--- src/rtl/uart_rx_param.sv ---
// Parametrised UART receiver: configurable bit period, data width, parity and stop bits,
// valid/ready delivery with per-word error flags. Define UART_RX_MAJORITY_EN for 2-of-3 bit voting.
module uart_rx_param #(
    parameter int CLKS_PER_BIT = 868,
    parameter int DATA_BITS    = 8,
    parameter int PARITY       = 0,
    parameter int STOP_BITS    = 1
) (
    input  logic                 clk,
    input  logic                 reset,
    input  logic                 rx,
    output logic [DATA_BITS-1:0] rx_data,
    output logic                 rx_valid,
    input  logic                 rx_ready,
    output logic                 rx_frame_err,
    output logic                 rx_parity_err,
    output logic                 overrun,
    input  logic                 clr_overrun,
    output logic                 busy
);

    localparam int BCW = $clog2(CLKS_PER_BIT + 1);

`ifdef UART_RX_MAJORITY_EN
    // Decision sits one cycle after the vote centre; reloading to 1 keeps the bit period at CLKS_PER_BIT.
    localparam int BIT_END_I   = CLKS_PER_BIT;
    localparam int START_CHK_I = (CLKS_PER_BIT - 1) / 2 + 1;
    localparam int RELOAD_I    = 1;
`else
    localparam int BIT_END_I   = CLKS_PER_BIT - 1;
    localparam int START_CHK_I = (CLKS_PER_BIT - 1) / 2;
    localparam int RELOAD_I    = 0;
`endif

    localparam logic [BCW-1:0] BIT_END   = BCW'(BIT_END_I);
    localparam logic [BCW-1:0] START_CHK = BCW'(START_CHK_I);
    localparam logic [BCW-1:0] RELOAD    = BCW'(RELOAD_I);
    localparam logic [3:0]     DATA_LAST = 4'(DATA_BITS - 1);
    localparam logic [3:0]     STOP_LAST = 4'(STOP_BITS - 1);

    typedef enum logic [2:0] {S_IDLE, S_START, S_DATA, S_PARITY, S_STOP} state_t;

    state_t               r_state;
    logic [BCW-1:0]       r_bc;
    logic [3:0]           r_bitcnt;
    logic                 r_rx_meta;
    logic                 r_rx_s;
    logic [DATA_BITS-1:0] r_shift;
    logic                 r_par_acc;
    logic                 r_ferr;
    logic                 r_perr;
    logic [DATA_BITS-1:0] r_data;
    logic                 r_valid;
    logic                 r_frame_err;
    logic                 r_parity_err;
    logic                 r_overrun;
    logic                 r_busy;

    logic w_sample;
    logic w_bit_done;
    logic w_par_x;
    logic w_ferr_final;
    logic w_can_load;

`ifdef UART_RX_MAJORITY_EN
    logic [1:0] r_hist;

    always_ff @(posedge clk) begin
        if (!reset) r_hist <= '1;
        else        r_hist <= {r_hist[0], r_rx_s};
    end

    assign w_sample = (r_hist[1] & r_hist[0]) | (r_hist[1] & r_rx_s) | (r_hist[0] & r_rx_s);
`else
    assign w_sample = r_rx_s;
`endif

    assign w_bit_done   = (r_bc == BIT_END);
    assign w_par_x      = r_par_acc ^ w_sample;
    assign w_ferr_final = r_ferr | ~w_sample;
    assign w_can_load   = ~r_valid | rx_ready;

    always_ff @(posedge clk) begin
        if (!reset) begin
            r_state      <= S_IDLE;
            r_bc         <= '0;
            r_bitcnt     <= '0;
            r_rx_meta    <= 1'b1;
            r_rx_s       <= 1'b1;
            r_shift      <= '0;
            r_par_acc    <= 1'b0;
            r_ferr       <= 1'b0;
            r_perr       <= 1'b0;
            r_data       <= '0;
            r_valid      <= 1'b0;
            r_frame_err  <= 1'b0;
            r_parity_err <= 1'b0;
            r_overrun    <= 1'b0;
            r_busy       <= 1'b0;
        end else begin
            r_rx_meta <= rx;
            r_rx_s    <= r_rx_meta;
            if (r_valid && rx_ready) r_valid <= 1'b0;
            if (clr_overrun)         r_overrun <= 1'b0;

            case (r_state)
                S_IDLE: begin
                    r_bc     <= '0;
                    r_bitcnt <= '0;
                    if (!r_rx_s) begin
                        r_state <= S_START;
                        r_busy  <= 1'b1;
                    end
                end
                S_START: begin
                    if (r_bc == START_CHK) begin
                        r_bitcnt <= '0;
                        if (!w_sample) begin
                            r_state   <= S_DATA;
                            r_bc      <= RELOAD;
                            r_par_acc <= 1'b0;
                            r_ferr    <= 1'b0;
                            r_perr    <= 1'b0;
                        end else begin
                            r_state <= S_IDLE;
                            r_bc    <= '0;
                            r_busy  <= 1'b0;
                        end
                    end else begin
                        r_bc <= r_bc + BCW'(1);
                    end
                end
                S_DATA: begin
                    if (w_bit_done) begin
                        r_shift   <= {w_sample, r_shift[DATA_BITS-1:1]};
                        r_par_acc <= w_par_x;
                        r_bc      <= RELOAD;
                        if (r_bitcnt == DATA_LAST) begin
                            r_bitcnt <= '0;
                            r_state  <= (PARITY != 0) ? S_PARITY : S_STOP;
                        end else begin
                            r_bitcnt <= r_bitcnt + 4'd1;
                        end
                    end else begin
                        r_bc <= r_bc + BCW'(1);
                    end
                end
                S_PARITY: begin
                    if (w_bit_done) begin
                        r_perr   <= (PARITY == 1) ? ~w_par_x : w_par_x;
                        r_state  <= S_STOP;
                        r_bc     <= RELOAD;
                        r_bitcnt <= '0;
                    end else begin
                        r_bc <= r_bc + BCW'(1);
                    end
                end
                S_STOP: begin
                    if (w_bit_done) begin
                        if (r_bitcnt == STOP_LAST) begin
                            r_state  <= S_IDLE;
                            r_busy   <= 1'b0;
                            r_bc     <= '0;
                            r_bitcnt <= '0;
                            // Holding register free (or being emptied this edge): deliver, else drop and flag.
                            if (w_can_load) begin
                                r_data       <= r_shift;
                                r_valid      <= 1'b1;
                                r_frame_err  <= w_ferr_final;
                                r_parity_err <= r_perr;
                            end else begin
                                r_overrun <= 1'b1;
                            end
                        end else begin
                            r_ferr   <= w_ferr_final;
                            r_bitcnt <= r_bitcnt + 4'd1;
                            r_bc     <= RELOAD;
                        end
                    end else begin
                        r_bc <= r_bc + BCW'(1);
                    end
                end
                default: begin
                    r_state <= S_IDLE;
                    r_busy  <= 1'b0;
                    r_bc    <= '0;
                end
            endcase
        end
    end

    assign rx_data       = r_data;
    assign rx_valid      = r_valid;
    assign rx_frame_err  = r_frame_err;
    assign rx_parity_err = r_parity_err;
    assign overrun       = r_overrun;
    assign busy          = r_busy;

endmodule

--- config.mk ---
export PLATFORM = ihp-sg13g2
export DESIGN_NAME = uart_rx_param
export DESIGN_NICKNAME = d
export VERILOG_FILES = /design/src/rtl/uart_rx_param.sv
export SDC_FILE = /design/constraint.sdc
export NUM_CORES = 1
export LEC_CHECK = 0
export BUFFER_PORTS_ARGS = -buffer_cell sg13g2_buf_4
export CAP_MARGIN = 20
export CORE_MARGIN = 24
export CORE_UTILIZATION = 37
export DETAILED_ROUTE_END_ITERATION = 10
export REMOVE_ABC_BUFFERS = 1
export SYNTH_ARGS = -nofsm -noshare
export SYNTH_HDL_FRONTEND = slang
export SYNTH_SLANG_ARGS = --single-unit
--- constraint.sdc ---
create_clock -name clk -period 2.3 [get_ports clk]
set_input_delay 0.575 -clock clk [delete_from_list [all_inputs] [get_ports clk]]
set_output_delay 0.575 -clock clk [all_outputs]
set_load 0.03 [all_outputs]
# Word level (Yosys, flattened, before mapping)
# Cells that the tools add are included.
# op_classes
n_addsub	2
n_eq_ne	17
muxes	43
n_bitwise	6
n_reduce_logical	17
# ops
cell	n
2-to-1 mux 4 bit	6
2-to-1 mux 3 bit	7
2-to-1 mux 1 bit	20
2-to-1 mux 10 bit	2
!= test 2 bit, second input constant	10
case mux 10 bit (2 select lines)	1
case mux 4 bit (5 select lines)	1
case mux 3 bit (5 select lines)	1
AND reduction 4 bit	3
adder 10 x 1 -> 10 bit, second input constant	1
equality test 10 bit, second input constant	1
equality test 10 x 9 -> 1 bit, second input constant	1
AND reduction 5 bit	2
AND reduction 7 bit	1
equality test 3 x 2 -> 1 bit, second input constant	2
case mux 1 bit (2 select lines)	3
AND reduction 6 bit	1
nonzero test 2 bit	3
nonzero test 5 bit	1
adder 4 x 1 -> 4 bit, second input constant	1
equality test 4 x 3 -> 1 bit, second input constant	1
logical NOT 4 bit	1
case mux 1 bit (4 select lines)	1
equality test 3 x 1 -> 1 bit, second input constant	1
10 further kinds	13
# word_totals
register_bits	43
output_inout_bits	13

# Logic depth before layout (Yosys ltp)
# Gate-level depths: netlist of the first run.
# depth
depth_word	6
depth_mapped	7
ltp_nobuf	5

# Worst setup path before layout of the first run
# No wires, ideal clock.
# synth_path
path_type	input to register
from	in rx_ready
to	reg r_data[1] (netlist: rx_data[1])
setup_time_ns	0.127
arrival_time_ns	1.269
path_slack_ns	0.904
cell_stages	6
path_buffers	1
path_cell_list	nand2b_1 > nand4_1 > nor3_2 > buf_8 > nand2_2 > a21oi_2
# synth_via
elab_chain_cells	2
# synth_lines
item	line	rtl
start: declaration	14	input logic rx_ready,
bitwise OR 1 bit	81	assign w_can_load = ~r_valid | rx_ready;
AND reduction 4 bit (no line)	-	
end signal: assignment	167	r_data <= r_shift;
end: declaration	52	logic [DATA_BITS-1:0] r_data;
# Every way passes these cells.
# A chain may end at the register's enable or synchronous reset.

# Worst setup path in the final report of the first run
# layout_path
from	reg r_bc[6]
to	reg r_shift[0]
# layout_via
elab_chain_cells	2
# layout_lines
item	line	rtl
start: declaration	44	logic [BCW-1:0] r_bc;
start signal: assignment	130	r_bc <= r_bc + BCW'(1);
start signal: assignment	145	r_bc <= r_bc + BCW'(1);
start signal: assignment	155	r_bc <= r_bc + BCW'(1);
equality test 10 bit	78	assign w_bit_done = (r_bc == BIT_END);
AND reduction 2 bit (no line)	-	
end signal: assignment	135	r_shift <= {w_sample, r_shift[DATA_BITS-1:1]};
end: declaration	48	logic [DATA_BITS-1:0] r_shift;
# Every way passes these cells.

==> out/qor.json, run 1 <==
{
  "post-dp-hpwl_um": 5120,
  "n_antenna_cell": 0,
  "cts.reportedPaths.clkPinSlew_ps": 40,
  "leakagePower_nw": 388,
  "syn_inst": 243,
  "most_common_flop_cell_mapped_by_yosys": "sg13g2_dfrbpq_1",
  "fp.dieArea_um2": 23600,
  "port_buffers": 17,
  "global_route_wire_length_before_repair_um": 11100,
  "data_required_time_at_the_worst_endpoint_ps": 2420,
  "setup-tns-final_ps": 0,
  "wl_metal2_um": 3490,
  "fanout_violations": 0,
  "tritoncts_clock_tree": "done",
  "finalWorstSetupSlack_ps": 642,
  "critPathMaxStageDelay_ps": 390,
  "h-tree-depth": 3,
  "wl_metal3_um": 3210,
  "arrival_ps": 1780,
  "synth.avg_cell_area_um2": 17.0,
  "grt_setup_unrepaired": "false",
  "rows": 27,
  "fp.coreArea_um2": 10800,
  "timing.fmax_mhz": 603,
  "layout.nets": 320,
  "report.final.setup_viol": 0,
  "yosys.cell_types.count": 33,
  "clk_root_buffer_cell": "sg13g2_buf_4",
  "chipWidth_um": 154,
  "synth_warnings": 1,
  "worst_clock_skew_ps": 6.59,
  "run_status": "completed",
  "clock_sink_count": 43,
  "reg2reg_slack_ps": 640,
  "total_instance_count_after_detailed_placement": 304,
  "finish.cell_count_without_fillers": 318,
  "timing.rr.start": "r_bc[6]",
  "detailedRoute.firstPassIterationCount": 4,
  "syn-cell-area_um2": 4140,
  "ioPinCount": 18,
  "finish.instance_area_um2": 4840,
  "crit_path_top_delay_cell": "sg13g2_nor4_1",
  "die_height_um": 154,
  "timing.max_cap.violations": 0,
  "place_ws_ps": 598,
  "postSynthRegisterBits": 43,
  "power_density_nw_per_um2": 285,
  "final-max-slew-violation-count": 0,
  "fin_hold_ws_ps": 275,
  "floorplan.initialDensity_pct": 38.4,
  "most-common-layout-cells": "sg13g2_dfrbpq_1, sg13g2_tiehi, sg13g2_buf_4, sg13g2_nor2_1, sg13g2_nand2b_1",
  "post_dp_cell_area_um2": 4680,
  "post-route-period-util_pct": 72.1,
  "dr.first_iter.drc_count": 64,
  "cts.path.max_buffers": 2,
  "metal4RoutedLength_um": 115,
  "tightest_slew_ps": 428,
  "timing.hold.worst_endpoint": "r_rx_s",
  "sequential_cell_area_fraction_in_the_yosys_report_pct": 50.9,
  "maximum_fanout_count_along_the_critical_path": 6,
  "count_of_instances_resized_after_the_clock_tree_is_built": 0,
  "setup.worst_path.class": "reg2reg",
  "min_delay_path_depth": 1,
  "n_tap_cell": 0,
  "globalRouteTotalUtil_pct": 4.16,
  "crit_path_end_kind": "register",
  "antenna_found_initial": 0,
  "crit_path_cell_trace": "nand3b_1 > or3_1 > nor4_1 > buf_1 > mux2_1 > and2_1",
  "rr_worst_depth": 6,
  "grt_start_max_net_pins": 9,
  "avgViaCountPerCell": 5.72,
  "gp_congestion": 0.481,
  "cts_inserted_buffers": 9,
  "max-slew-margin-rel_pct": 82.9,
  "max-vdd-ir-drop_mv": 3.51,
  "finalHoldViolCount": 0,
  "avgRoutedWirePerCell_um": 21.4,
  "holdBufCountCts": 0,
  "drt_drc_violations_left": 0,
  "insertion_delay_ps": 240,
  "timing.rr.end": "r_shift[0]",
  "layout-drive-gt1-share_pct": 15.7,
  "critical_path.startpoint_type": "register",
  "final.min_clock_period_ps": 1660,
  "grt_overflow": 0,
  "grt_pass1_vias": 1826,
  "detail-route-antenna-nets": 0,
  "num_vias": 1818,
  "postRouteWirelength_um": 6820,
  "holdCritStartpoint": "r_rx_meta",
  "holdCritPathClass": "reg2reg",
  "cts_post_setup_buffers_inserted": 0,
  "area_delta_synth_final_pct": 17.0
}
metal layers:
metal	global-route usage [%]	part of all wire, %	up-vias
Metal1	-	-	974
Metal2	10.2	51	807
Metal3	6.77	47	37
Metal4	0.0192	1.7	0
Metal5	0	0	-
Yosys cell counts, types with 9 or more instances:
library cell	instances	share of area (%)
sg13g2_and2_1	11	2.4
sg13g2_nand2_2	9	2.4
sg13g2_nand2_1	13	2.3
sg13g2_dfrbpq_1	43	51
sg13g2_mux2_1	9	3.9
sg13g2_nand3_1	10	2.2
sg13g2_buf_1	9	1.6
sg13g2_inv_1	11	1.4
sg13g2_nor2_1	21	3.7
sg13g2_a21oi_1	15	3.3
sg13g2_nand2b_1	21	4.6
sg13g2_a21oi_2	9	3.2
how the worst max path moves through the flow:
| stage | slack, ps | from | endpoint | cells after the start |
|---|---|---|---|---|
| finish | 640 | r_bc[6] | r_shift[0] | 6 |
| global route | 490 | r_bc[0] | r_shift[0] | 6 |
| CTS | 600 | r_bc[6] | r_shift[0] | 6 |
| detailed placement | 600 | rx_ready | rx_data[5] | 7 |
| global placement | 620 | rx_ready | rx_data[3] | 7 |
| floorplan | 680 | r_bc[6] | r_shift[0] | 5 |
registers in the layout, summed over array words and instances (netlist names):
register and cells:
rx_valid 1, r_state 3, r_shift 8, r_rx_meta 1
r_bc 10, r_bitcnt 4, r_par_acc 1, rx_frame_err 1
r_rx_s 1, r_ferr 1, r_perr 1, rx_parity_err 1
rx_data 8, overrun 1, busy 1
kinds of logic (layout without fill, tap and decap cells):
family | count (synthesis) | after routing | synth area share [%]
AOI/OAI and AO/OA | 43 | 43 | 11.8
xor gates and xnor gates | 9 | 9 | 3.16
buffers and inverters | 23 | 56 | 4.04
DFF | 43 | 43 | 50.9
muxes | 9 | 9 | 3.95
other | 1 | 43 | 0.175
and+or+nand+nor | 115 | 115 | 26.0
layout make-up:
class / count / area [um^2]
fill: 651 / 5940
sequential: 43 / 2110
multi-input combinational: 176 / 1860
timing repair buffer: 31 / 348
tie: 43 / 312
clock buffer: 9 / 131
inverter: 11 / 59.9
clock inverter: 5 / 27.2
power breakdown:
group | switching [W] | total [W] | internal (W)
Sequential | 0.00000161 | 0.00101 | 0.00101
Clock | 0.000176 | 0.000327 | 0.000150
Combinational | 0.0000279 | 0.0000401 | 0.0000122
through the flow:
stage / total power (W) / utilization (%)
floorplan: 0.00105 / -
global placement: 0.00106 / 43.5
detailed placement: 0.00106 / 43.5
CTS: 0.00139 / 44.9
global route: 0.00143 / 44.9
finish: 0.00138 / 44.9
critical path: cells and delay by family, from the launching register on:
| family | cells | cell delay (ps) |
|---|---|---|
| buf+inv | 1 | 260 |
| flops | 1 | 240 |
| mux | 1 | 200 |
| simple gates | 4 | 850 |
Note: power is estimated with default switching activity, not from simulation.
==> run 2: changes to the inputs <==
==> constraint.sdc (replaced) <==
create_clock -name clk -period 1.51 [get_ports clk]
set_input_delay 0.3775 -clock clk [delete_from_list [all_inputs] [get_ports clk]]
set_output_delay 0.3775 -clock clk [all_outputs]
set_load 0.03 [all_outputs]
==> out/qor.json, run 2 (synthesis results as in run 1) <==
{
  "run_status": {"value": "completed", "change": "unchanged"},
  "n_tap_cell": {"value": 0, "change": "unchanged"},
  "detail-route-antenna-nets": {"value": 0, "change": "unchanged"},
  "detailedRoute.firstPassIterationCount": {"value": 4, "change": "unchanged"},
  "grt_setup_unrepaired": {"value": "false", "change": "unchanged"},
  "cts.reportedPaths.clkPinSlew": {"value": 50, "unit": "ps", "change": "was 40 ps"},
  "cts.path.max_buffers": {"value": 2, "change": "unchanged"},
  "report.final.setup_viol": {"value": 0, "change": "unchanged"},
  "insertion_delay": {"value": 230, "unit": "ps", "change": "was 240 ps"},
  "postRouteWirelength": {"value": 6660, "unit": "um", "change": "was 6820 um"},
  "most-common-layout-cells": {"value": "sg13g2_dfrbpq_1, sg13g2_tiehi, sg13g2_buf_4, sg13g2_buf_1, sg13g2_nand2b_1", "change": "was sg13g2_dfrbpq_1, sg13g2_tiehi, sg13g2_buf_4, sg13g2_nor2_1, sg13g2_nand2b_1"},
  "fp.coreArea": {"value": 10800, "unit": "um^2", "change": "unchanged"},
  "tightest_slew": {"value": 300, "unit": "ps", "change": "was 428 ps"},
  "crit_path_end_kind": {"value": "register", "change": "unchanged"},
  "tritoncts_clock_tree": {"value": "done", "change": "unchanged"},
  "largest_register": {"value": "r_bc", "change": "unchanged"},
  "largest_register_ffs": {"value": 10, "change": "unchanged"},
  "post-dp-hpwl": {"value": 5130, "unit": "um", "change": "was 5120 um"},
  "setup.worst_path.class": {"value": "reg2reg", "change": "unchanged"},
  "final.min_clock_period": {"value": 1370, "unit": "ps", "change": "was 1660 ps"},
  "grt_overflow": {"value": 0, "change": "unchanged"},
  "finish.instance_area": {"value": 4960, "unit": "um^2", "change": "was 4840 um^2"},
  "clock_sink_count": {"value": 43, "change": "unchanged"},
  "post-route-period-util": {"value": 90.5, "unit": "%", "change": "was 72.1%"},
  "leakagePower": {"value": 378, "unit": "nW", "change": "was 388 nW"},
  "layout.nets": {"value": 333, "change": "was 320"},
  "chipWidth": {"value": 154, "unit": "um", "change": "unchanged"},
  "finalHoldViolCount": {"value": 0, "change": "unchanged"},
  "n_antenna_cell": {"value": 0, "change": "unchanged"},
  "max-vdd-ir-drop": {"value": 3.12, "unit": "mV", "change": "was 3.51 mV"},
  "port_buffers": {"value": 17, "change": "unchanged"},
  "finalPower": {"value": 0.00210, "unit": "W", "change": "was 0.00138 W"},
  "fp.dieArea": {"value": 23600, "unit": "um^2", "change": "unchanged"},
  "metal4RoutedLength": {"value": 166, "unit": "um", "change": "was 115 um"},
  "dr.first_iter.drc_count": {"value": 72, "change": "was 64"},
  "data_required_time_at_the_worst_endpoint": {"value": 1630, "unit": "ps", "change": "was 2420 ps"},
  "timing.max_cap.violations": {"value": 0, "change": "unchanged"},
  "die_height": {"value": 154, "unit": "um", "change": "unchanged"},
  "maximum_fanout_count_along_the_critical_path": {"value": 8, "change": "was 6"},
  "num_vias": {"value": 1820, "change": "was 1,818"},
  "power_density": {"value": 422, "unit": "nW/um^2", "change": "was 285 nW/um^2"},
  "reg2reg_slack": {"value": 140, "unit": "ps", "change": "was 640 ps"},
  "critical_path.startpoint_type": {"value": "register", "change": "unchanged"},
  "final_util": {"value": 46.1, "unit": "%", "change": "was 44.9%"},
  "avgViaCountPerCell": {"value": 5.50, "change": "was 5.72"},
  "arrival": {"value": 1490, "unit": "ps", "change": "was 1780 ps"},
  "grt_start_max_net_pins": {"value": 9, "change": "unchanged"},
  "ioPinCount": {"value": 18, "change": "unchanged"},
  "h-tree-depth": {"value": 3, "change": "unchanged"},
  "cts_post_setup_buffers_inserted": {"value": 0, "change": "unchanged"},
  "clk_root_buffer_cell": {"value": "sg13g2_buf_4", "change": "unchanged"},
  "floorplan.initialDensity": {"value": 38.4, "unit": "%", "change": "unchanged"},
  "cts_inserted_buffers": {"value": 9, "change": "unchanged"},
  "max-slew-margin-rel": {"value": 88.0, "unit": "%", "change": "was 82.9%"},
  "post_dp_cell_area": {"value": 4800, "unit": "um^2", "change": "was 4680 um^2"},
  "worst_clock_skew": {"value": 3.26, "unit": "ps", "change": "was 6.59 ps"},
  "rows": {"value": 27, "change": "unchanged"},
  "globalRouteTotalUtil": {"value": 4.04, "unit": "%", "change": "was 4.16%"},
  "global_route_wire_length_before_repair": {"value": 10900, "unit": "um", "change": "was 11,100 um"},
  "holdBufCountCts": {"value": 0, "change": "unchanged"},
  "drt_drc_violations_left": {"value": 0, "change": "unchanged"},
  "area_delta_synth_final": {"value": 20.0, "unit": "%", "change": "was 17.0%"},
  "final-max-slew-violation-count": {"value": 0, "change": "unchanged"},
  "layout-drive-gt1-share": {"value": 16.3, "unit": "%", "change": "was 15.7%"},
  "timing.fmax": {"value": 732, "unit": "MHz", "change": "was 603 MHz"},
  "avgRoutedWirePerCell": {"value": 20.1, "unit": "um", "change": "was 21.4 um"},
  "antenna_found_initial": {"value": 0, "change": "unchanged"},
  "setup-tns-final": {"value": 0, "unit": "ps", "change": "unchanged"},
  "fanout_violations": {"value": 0, "change": "unchanged"},
  "holdCritPathClass": {"value": "reg2reg", "change": "unchanged"},
  "grt_pass1_vias": {"value": 1843, "change": "was 1,826"},
  "wl_metal2": {"value": 3460, "unit": "um", "change": "was 3490 um"},
  "fin_hold_ws": {"value": 282, "unit": "ps", "change": "was 275 ps"},
  "gp_congestion": {"value": 0.482, "change": "was 0.481"},
  "wl_metal3": {"value": 3030, "unit": "um", "change": "was 3210 um"}
}
==> run 2: changes by cell type in the layout (fill, tap and decap cells not counted), sizes merged <==
| cell | change |
|---|---|
| buf | +13 |
==> run 2: per-stage QoR <==
step	std cells	setup slack, ps
after floorplan	273	-111
after global placement	317	142
after detailed placement	317	111
after CTS	331	95.9
after global routing	331	23.8
final	331	144
==> run 2: cell type report <==
cell class                 count  area [um^2]
inverter                      11         59.9
fill                         673         5810
clock inverter                 5         27.2
multi-input combinational    176         1860
timing repair buffer          44          468
sequential                    43         2110
tie                           43          312
clock buffer                   9          131
==> run 2: where the power goes <==
part,internal (W),switching (W)
Clock,0.000229,0.000264
Sequential,0.00154,0.00000225
Combinational,0.0000197,0.0000433
==> run 2: path summary, 6_finish.rpt <==
check        startpoint  cells after the start         end
max             r_bc[7]                      6  r_shift[5]
max reg2reg     r_bc[7]                      6  r_shift[5]
min reg2reg   r_rx_meta                      1      r_rx_s
min           r_rx_meta                      1      r_rx_s
==> run 2: metal layers <==
metal / GRT usage (%) / part of all wire, %
Metal5: 0 / 0
Metal4: 0 / 2.5
Metal3: 6.57 / 46
Metal2: 9.97 / 52
==> run 2: timing repair <==
item | in CTS | in global routing
endpoints found under the hold margin | 0 | 0
setup endpoints to repair | 0 | 1
resized for setup | 0 | 1
==> run 2: worst max-delay path, stage by stage, from the launching register on <==
cell and delay (ps):
sg13g2_dfrbpq_1 220, sg13g2_nand3b_1 170, sg13g2_or3_1 180, sg13g2_nor4_1 280, sg13g2_buf_8 170, sg13g2_mux2_1 160, sg13g2_and2_1 70
